==> config.mk <==
export PLATFORM = ihp-sg13g2
export DESIGN_NAME = lsu_ctrl
export DESIGN_NICKNAME = d
export VERILOG_FILES = /design/src/rtl/lsu_pkg.sv /design/src/rtl/lsu_align.sv /design/src/rtl/lsu_ctrl.sv
export SDC_FILE = /design/constraint.sdc
export NUM_CORES = 1
export LEC_CHECK = 0
export ABC_CLOCK_PERIOD_IN_PS = 1700
export BUFFER_PORTS_ARGS = -buffer_cell sg13g2_buf_4
export CAP_MARGIN = 15
export CORE_MARGIN = 24
export CORE_UTILIZATION = 52
export DETAILED_ROUTE_END_ITERATION = 10
export PLACE_DENSITY = 0.93
export SYNTH_ARGS = -nofsm -noshare
export SYNTH_HDL_FRONTEND = slang
export SYNTH_SLANG_ARGS = --single-unit
==> constraint.sdc <==
create_clock -name clk -period 1.7 [get_ports clk]
set_clock_uncertainty 0.15 [all_clocks]
set_input_delay 0.085 -clock clk [delete_from_list [all_inputs] [get_ports clk]]
set_output_delay 0.085 -clock clk [all_outputs]
set_load 0.02 [all_outputs]
==> src/rtl/lsu_pkg.sv <==
// Shared definitions for the load/store unit: access-size encodings and FSM states.
package lsu_pkg;

    localparam logic [1:0] SZ_BYTE = 2'b00;
    localparam logic [1:0] SZ_HALF = 2'b01;
    localparam logic [1:0] SZ_WORD = 2'b10;
    localparam logic [1:0] SZ_RSVD = 2'b11;

    typedef enum logic [1:0] {
        StIdle,
        StReq,
        StResp
    } lsu_state_e;

endpackage

==> src/rtl/lsu_align.sv <==
// Combinational lane logic: store byte enables and data replication, load lane
// extraction with sign/zero extension.
module lsu_align
    import lsu_pkg::*;
(
    input  logic [1:0]  st_size,
    input  logic [1:0]  st_off,
    input  logic [31:0] st_wdata,
    output logic [3:0]  st_be,
    output logic [31:0] st_wdata_rep,
    input  logic [1:0]  ld_size,
    input  logic [1:0]  ld_off,
    input  logic        ld_signed,
    input  logic [31:0] ld_rdata,
    output logic [31:0] ld_data
);

    logic [7:0]  ld_byte;
    logic [15:0] ld_half;

    always_comb begin
        st_be        = 4'b0000;
        st_wdata_rep = st_wdata;
        case (st_size)
            SZ_BYTE: begin
                st_be        = 4'b0001 << st_off;
                st_wdata_rep = {4{st_wdata[7:0]}};
            end
            SZ_HALF: begin
                st_be        = st_off[1] ? 4'b1100 : 4'b0011;
                st_wdata_rep = {2{st_wdata[15:0]}};
            end
            SZ_WORD: st_be = 4'b1111;
            default: st_be = 4'b0000;
        endcase
    end

    always_comb begin
        ld_byte = ld_rdata[7:0];
        case (ld_off)
            2'd0:    ld_byte = ld_rdata[7:0];
            2'd1:    ld_byte = ld_rdata[15:8];
            2'd2:    ld_byte = ld_rdata[23:16];
            default: ld_byte = ld_rdata[31:24];
        endcase
        ld_half = ld_off[1] ? ld_rdata[31:16] : ld_rdata[15:0];

        case (ld_size)
            SZ_BYTE: ld_data = {{24{ld_signed & ld_byte[7]}}, ld_byte};
            SZ_HALF: ld_data = {{16{ld_signed & ld_half[15]}}, ld_half};
            default: ld_data = ld_rdata;
        endcase
    end

endmodule

==> src/rtl/lsu_ctrl.sv <==
// Load/store unit controller: request capture, memory handshake FSM and timeout.
// Define LSU_MISALIGN_TRAP_EN to reject misaligned halfword/word accesses.
module lsu_ctrl
    import lsu_pkg::*;
#(
    parameter int unsigned TIMEOUT = 16
) (
    input  logic        clk,
    input  logic        rst_n,
    input  logic        req_valid,
    output logic        req_ready,
    input  logic        req_we,
    input  logic [1:0]  req_size,
    input  logic        req_signed,
    input  logic [31:0] req_addr,
    input  logic [31:0] req_wdata,
    output logic        resp_valid,
    output logic [31:0] resp_rdata,
    output logic        resp_err,
    output logic        mem_req,
    output logic        mem_we,
    output logic [3:0]  mem_be,
    output logic [31:0] mem_addr,
    output logic [31:0] mem_wdata,
    input  logic        mem_ack,
    input  logic [31:0] mem_rdata
);

    localparam int unsigned CntW = (TIMEOUT > 1) ? $clog2(TIMEOUT) : 1;
    localparam logic [CntW-1:0] CntLast = CntW'(TIMEOUT - 1);

    lsu_state_e    state_q;
    logic [1:0]    size_q;
    logic [1:0]    off_q;
    logic          signed_q;
    logic [CntW-1:0] cnt_q;

    logic        req_illegal;
    logic [1:0]  st_off;
    logic [3:0]  st_be;
    logic [31:0] st_wdata_rep;
    logic [31:0] ld_data;

`ifdef LSU_MISALIGN_TRAP_EN
    logic misalign;
    assign misalign = ((req_size == SZ_HALF) && req_addr[0]) ||
                      ((req_size == SZ_WORD) && (req_addr[1:0] != 2'b00));
    assign req_illegal = (req_size == SZ_RSVD) || misalign;
`else
    assign req_illegal = (req_size == SZ_RSVD);
`endif

    // Low address bits forced to natural alignment for the access size.
    always_comb begin
        case (req_size)
            SZ_HALF: st_off = {req_addr[1], 1'b0};
            SZ_WORD: st_off = 2'b00;
            default: st_off = req_addr[1:0];
        endcase
    end

    lsu_align u_align (
        .st_size      (req_size),
        .st_off       (st_off),
        .st_wdata     (req_wdata),
        .st_be        (st_be),
        .st_wdata_rep (st_wdata_rep),
        .ld_size      (size_q),
        .ld_off       (off_q),
        .ld_signed    (signed_q),
        .ld_rdata     (mem_rdata),
        .ld_data      (ld_data)
    );

    always_ff @(posedge clk or negedge rst_n) begin
        if (!rst_n) begin
            state_q    <= StIdle;
            size_q     <= SZ_BYTE;
            off_q      <= 2'b00;
            signed_q   <= 1'b0;
            cnt_q      <= '0;
            req_ready  <= 1'b1;
            resp_valid <= 1'b0;
            resp_rdata <= 32'h0;
            resp_err   <= 1'b0;
            mem_req    <= 1'b0;
            mem_we     <= 1'b0;
            mem_be     <= 4'b0000;
            mem_addr   <= 32'h0;
            mem_wdata  <= 32'h0;
        end else begin
            unique case (state_q)
                StIdle: begin
                    if (req_valid && req_ready) begin
                        req_ready <= 1'b0;
                        if (req_illegal) begin
                            state_q    <= StResp;
                            resp_valid <= 1'b1;
                            resp_err   <= 1'b1;
                            resp_rdata <= 32'h0;
                        end else begin
                            state_q   <= StReq;
                            mem_req   <= 1'b1;
                            mem_we    <= req_we;
                            mem_be    <= st_be;
                            mem_addr  <= {req_addr[31:2], 2'b00};
                            mem_wdata <= st_wdata_rep;
                            size_q    <= req_size;
                            off_q     <= st_off;
                            signed_q  <= req_signed;
                            cnt_q     <= '0;
                        end
                    end
                end
                StReq: begin
                    // Ack takes priority over a coincident timeout.
                    if (mem_ack) begin
                        state_q    <= StResp;
                        mem_req    <= 1'b0;
                        resp_valid <= 1'b1;
                        resp_err   <= 1'b0;
                        resp_rdata <= mem_we ? 32'h0 : ld_data;
                    end else if (cnt_q == CntLast) begin
                        state_q    <= StResp;
                        mem_req    <= 1'b0;
                        resp_valid <= 1'b1;
                        resp_err   <= 1'b1;
                        resp_rdata <= 32'h0;
                    end else begin
                        cnt_q <= cnt_q + 1'b1;
                    end
                end
                StResp: begin
                    state_q    <= StIdle;
                    resp_valid <= 1'b0;
                    req_ready  <= 1'b1;
                end
                default: state_q <= StIdle;
            endcase
        end
    end

endmodule

# == Word level (Yosys, flattened, before mapping) ==
# Cells that the tools add are included.
# classes
addsub,1
n_eq_ne,15
shift,1
n_mux,37
bitwise,3
n_reduce_logical,15
# op_table
op,count
$pmux W32 S2,3
$mux W32,5
$pmux W8 S3,1
$mux W4,5
$mux W16,1
$pmux W4 S3,1
$reduce_and A4 Y1,3
$mux W1,10
$ne A2 B2 Y1 const B,5
$eq A2 B1 Y1 const B,4
$eq A2 B2 Y1 const B,4
$logic_not A2 Y1,4
$mux W2,4
$pmux W2 S2,2
$pmux W4 S2,1
$pmux W1 S2,3
$reduce_and A5 Y1,1
$add A4 B1 Y4 const B,1
$eq A4 B4 Y1 const B,1
$reduce_and A2 Y1,2
$reduce_bool A2 Y1,2
$shl A1 B2 Y4 const A,1
$ne A3 B3 Y1 const B,1
$pmux W1 S3,1
other kinds (5),6
# word_totals
regBits,114
in_bits,104
output_inout_bits,105
wordCells,86

# == Longest topological paths before layout ==
# Gate-level depths: netlist of the first run.
# logic_depth
ltp_word,7
depth_mapped,8
ltp_nobuf,4

# == Modules after synthesis ==
# A second synthesis of the first run with hierarchy kept.
# unflattened
hier_cells,562
area_unflattened_um2,10509.9
# modules_own_cells
mod,n_inst,cells_each,area_each_um2,seq_area_each_um2
lsu_ctrl,1,349,8308.0,5584.7
lsu_align,1,213,2201.9,0.0

# == Least setup slack after synthesis of the first run ==
# No wires, ideal clock.
# synth_path
path_type,register to register
start,register req_ready
end,register mem_addr[16]
setup_ns,0.122
arrival_time_ns,1.014
t_required_ns,1.428
slack_ns,0.414
stages_incl_launch_ff,6
n_path_buf,2
period_less_slack_ns,1.286
path_cell_list,dfrbpq_1 -> nand2b_1 -> nor4_2 -> buf_8 -> buf_16 -> mux2_1
# synth_via
elab_chain_cells,2
# synth_lines
element,line,text
"start, declared",lsu_ctrl.sv:11,"output logic req_ready,"
"start signal, assigned",lsu_ctrl.sv:82,req_ready <= 1'b1;
"start signal, assigned",lsu_ctrl.sv:95,req_ready <= 1'b0;
"start signal, assigned",lsu_ctrl.sv:136,req_ready <= 1'b1;
$logic_and A1 B1 Y1,lsu_ctrl.sv:94,if (req_valid && req_ready) begin
$reduce_and A3 Y1 (no line),n/a,
"end signal, assigned",lsu_ctrl.sv:106,"mem_addr <= {req_addr[31:2], 2'b00};"
"end, declared",lsu_ctrl.sv:23,"output logic [31:0] mem_addr,"
# No other way between the ends.
# A chain may end at the register's enable or synchronous reset.

# == Worst setup path after layout of the first run ==
# layout_path
start,register size_q[1]
end,register resp_rdata[1]
# layout_via
elab_chain_cells,5
word_cells_on_any_way,6
classes_between,eq/ne: 1; mux: 4; reduce/logical: 1
# layout_lines
element,line,text
"start, declared",lsu_ctrl.sv:33,logic [1:0] size_q;
"start signal, assigned",lsu_ctrl.sv:108,size_q <= req_size;
$eq A2 B1 Y1 or $logic_not A2 Y1 (tied branches),lsu_align.sv:48,case (ld_size)
$pmux W32 S2 (*),lsu_align.sv:48,
$mux W32 (*),lsu_ctrl.sv:122,resp_rdata <= mem_we ? 32'h0 : ld_data;
$mux W32 (*),lsu_ctrl.sv:117,if (mem_ack) begin
$pmux W32 S2 (*),lsu_ctrl.sv:92,unique case (state_q)
"end signal, assigned",lsu_ctrl.sv:122,
"end, declared",lsu_ctrl.sv:18,"output logic [31:0] resp_rdata,"
# Mark *: on every way between the ends. The rest lies on a longest branch, timed or not.

==> results of run 1 <==
layer usage:
metal | part of all wire | global-route usage | vias up
Metal1 | - | - | 2854
Metal2 | 0.51 | 0.3415 | 3019
Metal3 | 0.42 | 0.1949 | 371
Metal4 | 0.066 | 0.008535 | 6
Metal5 | 0.0012 | 0 | -
worst max path at each step:
| stage | start | to | slack [ns] | cells past startpoint |
|---|---|---|---|---|
| after global routing | size_q[1]$_DFFE_PN0P_ | resp_rdata[1]$_DFFE_PN0P_ | 0.01 | 7 |
| after floorplan | req_ready$_DFFE_PN1P_ | mem_addr[16]$_DFFE_PN0P_ | 0.41 | 5 |
| final | size_q[1]$_DFFE_PN0P_ | resp_rdata[1]$_DFFE_PN0P_ | 0.08 | 7 |
| after CTS | off_q[0]$_DFFE_PN0P_ | resp_rdata[3]$_DFFE_PN0P_ | 0.05 | 7 |
| after global placement | req_size[1] | resp_rdata[1]$_DFFE_PN0P_ | 0.30 | 7 |
| after detailed placement | req_size[1] | resp_rdata[15]$_DFFE_PN0P_ | 0.22 | 7 |
metrics by stage:
step	hold slack, ns	area [um2]	power (mW)	setup slack, ns
4_1_cts	0.01668	16850	14.34	0.05161
2_1_floorplan	0.03201	10340	8.059	0.4143
6_report	0.02858	16860	14.58	0.07595
3_3_place_gp	0.1214	13360	10.01	0.3020
5_1_grt	0.04537	16860	15.12	0.01092
3_5_place_dp	0.1263	13360	10.17	0.2152
final cells by class:
cell class	count	area [um2]	area share
clock buffer	49	1504	0.08920
clock inverter	14	76.20	0.004519
inverter	13	70.76	0.004196
multi-input combinational	375	4121	0.2444
sequential	114	5587	0.3313
tie	2	14.52	0.0008608
timing repair buffer	402	5490	0.3256
sequential cells by signal, summed over array words and instances (netlist names):
register    flops
cnt_q           4
mem_addr       30
mem_be          4
mem_req         1
mem_wdata      32
mem_we          1
off_q           2
req_ready       1
resp_err        1
resp_rdata     32
resp_valid      1
signed_q        1
size_q          2
state_q         2
critical path, cell delays in order, from the launching register on:
cell and delay [ns]:
dfrbpq_1 0.20, buf_1 0.19, buf_1 0.20, nor2b_1 0.07, mux2_1 0.13, a221oi_1 0.13, dlygate4sd3_1 0.41, o21ai_1 0.05
repair_timing:
| item | CTS | global route |
|---|---|---|
| hold buffers | 117 | 0 |
| endpoints found under the setup margin | 0 | 5 |
| hold endpoints to repair | 118 | 0 |
| resized for setup | 0 | 6 |
power by group through the flow:
stage | clock network [mW] | logic [mW] | registers [mW]
global route | 4.09 | 4.97 | 6.06
CTS | 3.90 | 4.53 | 5.92
finish | 3.93 | 4.69 | 5.96
detailed placement | 0 | 4.25 | 5.92
global placement | 0 | 4.12 | 5.88
floorplan | 0 | 1.72 | 6.34
logic make-up after synthesis:
group,Yosys count,share of synthesized area
DFF,114,0.5403
other,1,0.0007021
AOI/OAI and AO/OA,133,0.1218
buffers and inverters,61,0.06038
and+or+nand+nor,171,0.1483
muxes,71,0.1285
placed cells by master, fill, tap and decap left out, drive strengths merged:
cell type / n
buf: 334
and3: 7
or3: 1
nand2: 55
a221oi: 7
nand3b: 7
and4: 2
nor2: 8
a21o: 3
nand4: 2
or4: 1
dfrbpq: 114
mux4: 2
nand2b: 11
a22oi: 2
nor3: 5
dlygate4sd3: 117
tielo: 2
nor2b: 13
nor4: 1
mux2: 69
inv: 27
a21oi: 29
nand3: 35
or2: 4
and2: 19
o21ai: 92
==> out/results.txt, run 1 <==
status - complete, but fails checks
failing checks - fanout limit
cell accounting for the most synthesized area - dfrbpq_1
Min-Delay Path Class - in -> reg
#FFs+latches synth - 114
aggregate negative setup slack - 0 ns
Worst EP arrival - 1.71 ns
Worst-Margin Slew - 0.3909 ns
Hold Fails Final Rpt - 0
Worst setup EP type - register
hold endpoint - mem_be[3]$_DFFE_PN0P_
initial antenna violation count - 0
Worst VDD drop - 13.61 mV
Area Growth Syn to Fin - 63.14%
most common cell in the netlist - dfrbpq_1
total global-route track usage - 0.1319
Net Sw Frac - 0.2764
gr ovfl total - 0
Pins Over Slew Limit - 0
io pins - 209
largest net degree at the start of global routing - 17
gpl congestion - 0.6150
drt wl/cell - 36.44 um
main flop type after synthesis - dfrbpq_1
Max Cap Violations - 0
Post-layout nets - 1061
first-pass GRT wire length - 52140 um
via count - 6250
R2R Path Start - size_q[1]$_DFFE_PN0P_
final core occ - 0.8811
total die area - 35720 um2
top cells by area, synth - dfrbpq_1, mux2_1, o21ai_1
Tapcell Cnt - 0
clock share of power - 0.269
ANT cells - 0
I/O Buffers - 206
worst r2r path cells - 7
Synth warnings - 1
post-synthesis cell count - 551
headroom to the max-slew limit - 0.8441
CTS clk-pin slew, worst paths - 0.02 ns
H-tree levels - 5
Final Non-Filler Cells - 969
CTS Buf Count - 49
share of cells above drive strength 1 - 0.2735
most frequent cells after synthesis - dfrbpq_1, o21ai_1, mux2_1
Fillers - 490
leakage - 364.7 nW
Critical Path Start Type - register
Mean Syn Cell Area - 18.76 um2
WHS Path Cells - 4
Synth top area share - 0.5403
NetSw - 4.029 mW
initial DRC count - 620
internal power - 10.55 mW
Max FO, Critical Path - 8
HP Start - req_size[0]
drt pass-1 iters - 4
Cell Pwr Density - 864.6 nW/um2
sequential area share after synthesis - 0.5403
Comb pwr share - 0.322
worst skew pair latency - 0.36 ns
Antenna Violating Nets Remaining - 0
Sink Count - 114
CTS tree - done
vias in the first global route - 6319
Final Critical Period - 1.624 ns
Required @ worst endpoint - 1.79 ns
Mapped Area - 10340 um2
drt total wl - 35310 um
CTS max path bufs - 3
clock root buffer - buf_8
Metal3 wire len - 14930 um
setup slack, reg-to-reg - 0.08 ns
CORE AREA - 19140 um2
Vias per Instance - 6.450
Die Ht - 189.0 um
row cnt - 36
dpl cells - 789
sequential share of power - 0.409
fin crit share - 0.9553
Initial Utilization - 0.5401
Peak Freq - 615.7 MHz
WS Path Type - reg -> reg
max-fanout violation count - 1
DRC Markers - 0
Post-CTS Setup Bufs - 0
Die X - 189.0 um
post-synth cell types - 32
RR Endpoint - resp_rdata[1]$_DFFE_PN0P_
Final setup viols - 0
Metal2 wire length - 18020 um
unrepaired setup endpoints after global routing - false
Metal4 WL - 2317 um
dpl hpwl - 22290 um
Note: power is estimated with default switching activity, not from simulation.
==> run 2: changes to the inputs <==
Settings changed: SETUP_SLACK_MARGIN from default to 0.2.
==> run 2 against run 1 <==
- largest cell class unchanged
- critical path type is now in -> reg
- non-clock buffer count up 1
- first-iteration DRC count down 12%
- the flow still finishes with violations (fanout limit)
- hold slack better by 0.0029 ns
==> out/results.txt, run 2 (synthesis results as in run 1) <==
CORE AREA - 19140 um2 (unchanged)
biggest regs - mem_wdata: 32 flops, resp_rdata: 32 flops, mem_addr: 30 flops
Worst VDD drop - 10.35 mV (-24%)
DRC Markers - 0 (unchanged)
Tapcell Cnt - 0 (unchanged)
Final setup viols - 0 (unchanged)
headroom to the max-slew limit - 0.8411 (-0.003005)
first-pass GRT wire length - 51760 um (-0.73%)
setup slack, reg-to-reg - 0.29 ns (+0.21 ns)
ANT cells - 0 (unchanged)
aggregate negative setup slack - 0 ns (unchanged)
Die X - 189.0 um (unchanged)
Final Critical Period - 1.485 ns (-0.1389 ns)
via count - 6187 (-1.0%)
Worst EP arrival - 1.57 ns (-0.14 ns)
worst skew pair latency - 0.36 ns (about the same)
worst r2r path cells - 6 (-1)
vias in the first global route - 6306 (-0.21%)
Critical Path Start Type - primary input
status - complete, but fails checks
dpl cells - 789 (unchanged)
drt pass-1 iters - 5 (+1)
Peak Freq - 673.3 MHz (+9.4%)
RR Endpoint - resp_rdata[31]$_DFFE_PN0P_
Min-Delay Path Class - in -> reg
Die Ht - 189.0 um (unchanged)
H-tree levels - 5 (unchanged)
Required @ worst endpoint - 1.79 ns (about the same)
DP Area - 13360 um2 (unchanged)
Hold Fails Final Rpt - 0 (unchanged)
total global-route track usage - 0.1308 (-0.001086)
CTS Buf Count - 49 (unchanged)
CP startpoint - req_wdata[25]
share of cells above drive strength 1 - 0.2742 (+0.0007490)
total die area - 35720 um2 (unchanged)
Sink Count - 114 (unchanged)
fin crit share - 0.8736 (-0.08170)
register area - 5585 um2 (about the same)
clock root buffer - buf_8
Cell Pwr Density - 860.2 nW/um2 (-0.50%)
Antenna Violating Nets Remaining - 0 (unchanged)
Area Growth Syn to Fin - 62.70%
WS Path Type - in -> reg
Max FO, Critical Path - 1 (-7)
io pins - 209 (unchanged)
Fillers - 500 (+2.0%)
max-fanout violation count - 1 (unchanged)
unrepaired setup endpoints after global routing - false
Max Cap Violations - 0 (unchanged)
CTS max path bufs - 3 (unchanged)
CTS tree - done
Design Area, Final - 16820 um2 (-0.27%)
drt wl/cell - 36.22 um (-0.61%)
largest net degree at the start of global routing - 17 (unchanged)
worst setup path end - mem_wdata[25]$_DFFE_PN0P_
Worst-Margin Slew - 0.3985 ns (+0.007536 ns)
row cnt - 36 (unchanged)
dpl hpwl - 22290 um (unchanged)
WHS Path Cells - 4 (unchanged)
initial antenna violation count - 0 (unchanged)
gpl congestion - 0.6150 (unchanged)
commonest cells after routing, fill and taps aside - buf_4, dfrbpq_1, dlygate4sd3_1
Initial Utilization - 0.5401 (unchanged)
Worst setup EP type - register
CTS clk-pin slew, worst paths - 0.02 ns (about the same)
initial DRC count - 548 (-12%)
I/O Buffers - 206 (unchanged)
drt total wl - 35130 um (-0.50%)
Post-layout nets - 1062 (+0.094%)
multi-input logic area - 4122 um2 (about the same)
Final Non-Filler Cells - 970 (+0.10%)
failing checks - fanout limit
Vias per Instance - 6.378 (-1.1%)
leakage - 364.7 nW (about the same)
gr ovfl total - 0 (unchanged)
Pins Over Slew Limit - 0 (unchanged)
most common cell after layout, fill and taps aside - buf_4
R2R Path Start - state_q[0]$_DFFE_PN0P_
==> run 2: cell types whose count changed in the layout (fill, tap and decap cells not counted), sizes merged <==
cell         before  now
dlygate4sd3     117  111
buf             334  341
==> run 2: worst max-delay path, stage by stage <==
cell and delay [ns]:
dlygate4sd3_1 0.36, buf_4 0.09, nand2_1 0.05, dlygate4sd3_1 0.42
o21ai_1 0.06, dlygate4sd3_1 0.40, mux2_1 0.09
==> run 2: final cells by class <==
class                   count  area share
clock buffers              49     0.08944
clock inverters            14    0.004531
inverters                  13    0.004208
multi-input cells         375      0.2451
flip-flops and latches    114      0.3321
tie cells                   2   0.0008631
repair buffers            403      0.3238
==> run 2: per-layer routing <==
metal   global-route usage  vias up  routed length (um)
Metal1                   -     2850                   -
Metal2              0.3350     2942               17660
Metal3              0.1949      389               14870
Metal4             0.01014        6                2563
Metal5                   0        -                  46
==> run 2: repair_timing <==
item / 4_1_cts / 5_1_grt
hold buffers: 112 / 1
setup buffers: 0 / 7
resized for setup: 0 / 5
endpoints found under the hold margin: 118 / 1
setup endpoints to repair: 0 / 47
==> run 2: worst min path at each step <==
stage,from,end,slack (ns)
after floorplan,rst_n,cnt_q[0]$_DFFE_PN0P_,0.03
after global placement,req_addr[1],off_q[1]$_DFFE_PN0P_,0.12
after detailed placement,req_addr[1],off_q[1]$_DFFE_PN0P_,0.13
after CTS,req_size[0],mem_be[3]$_DFFE_PN0P_,0.02
after global routing,req_size[0],mem_be[3]$_DFFE_PN0P_,0.05
final,req_size[0],mem_be[3]$_DFFE_PN0P_,0.03
==> run 2: through the flow <==
| stage | setup WS, ns | utilization | hold WS, ns | total power [mW] |
|---|---|---|---|---|
| 6_report | 0.2148 | 0.8787 | 0.03149 | 14.47 |
| 5_1_grt | 0.1666 | 0.8787 | 0.04554 | 15.02 |
| 4_1_cts | 0.2362 | 0.8761 | 0.01668 | 14.26 |
| 3_5_place_dp | 0.2152 | 0.6980 | 0.1263 | 10.17 |
| 3_3_place_gp | 0.3020 | 0.6980 | 0.1214 | 10.01 |
| 2_1_floorplan | 0.4143 | - | 0.03201 | 8.059 |
==> run 2: power by group <==
part / internal, mW / switching, mW
clock: 2.81 / 1.12
sequential: 5.35 / 0.604
combinational: 2.30 / 2.27
total: 10.5 / 4.00
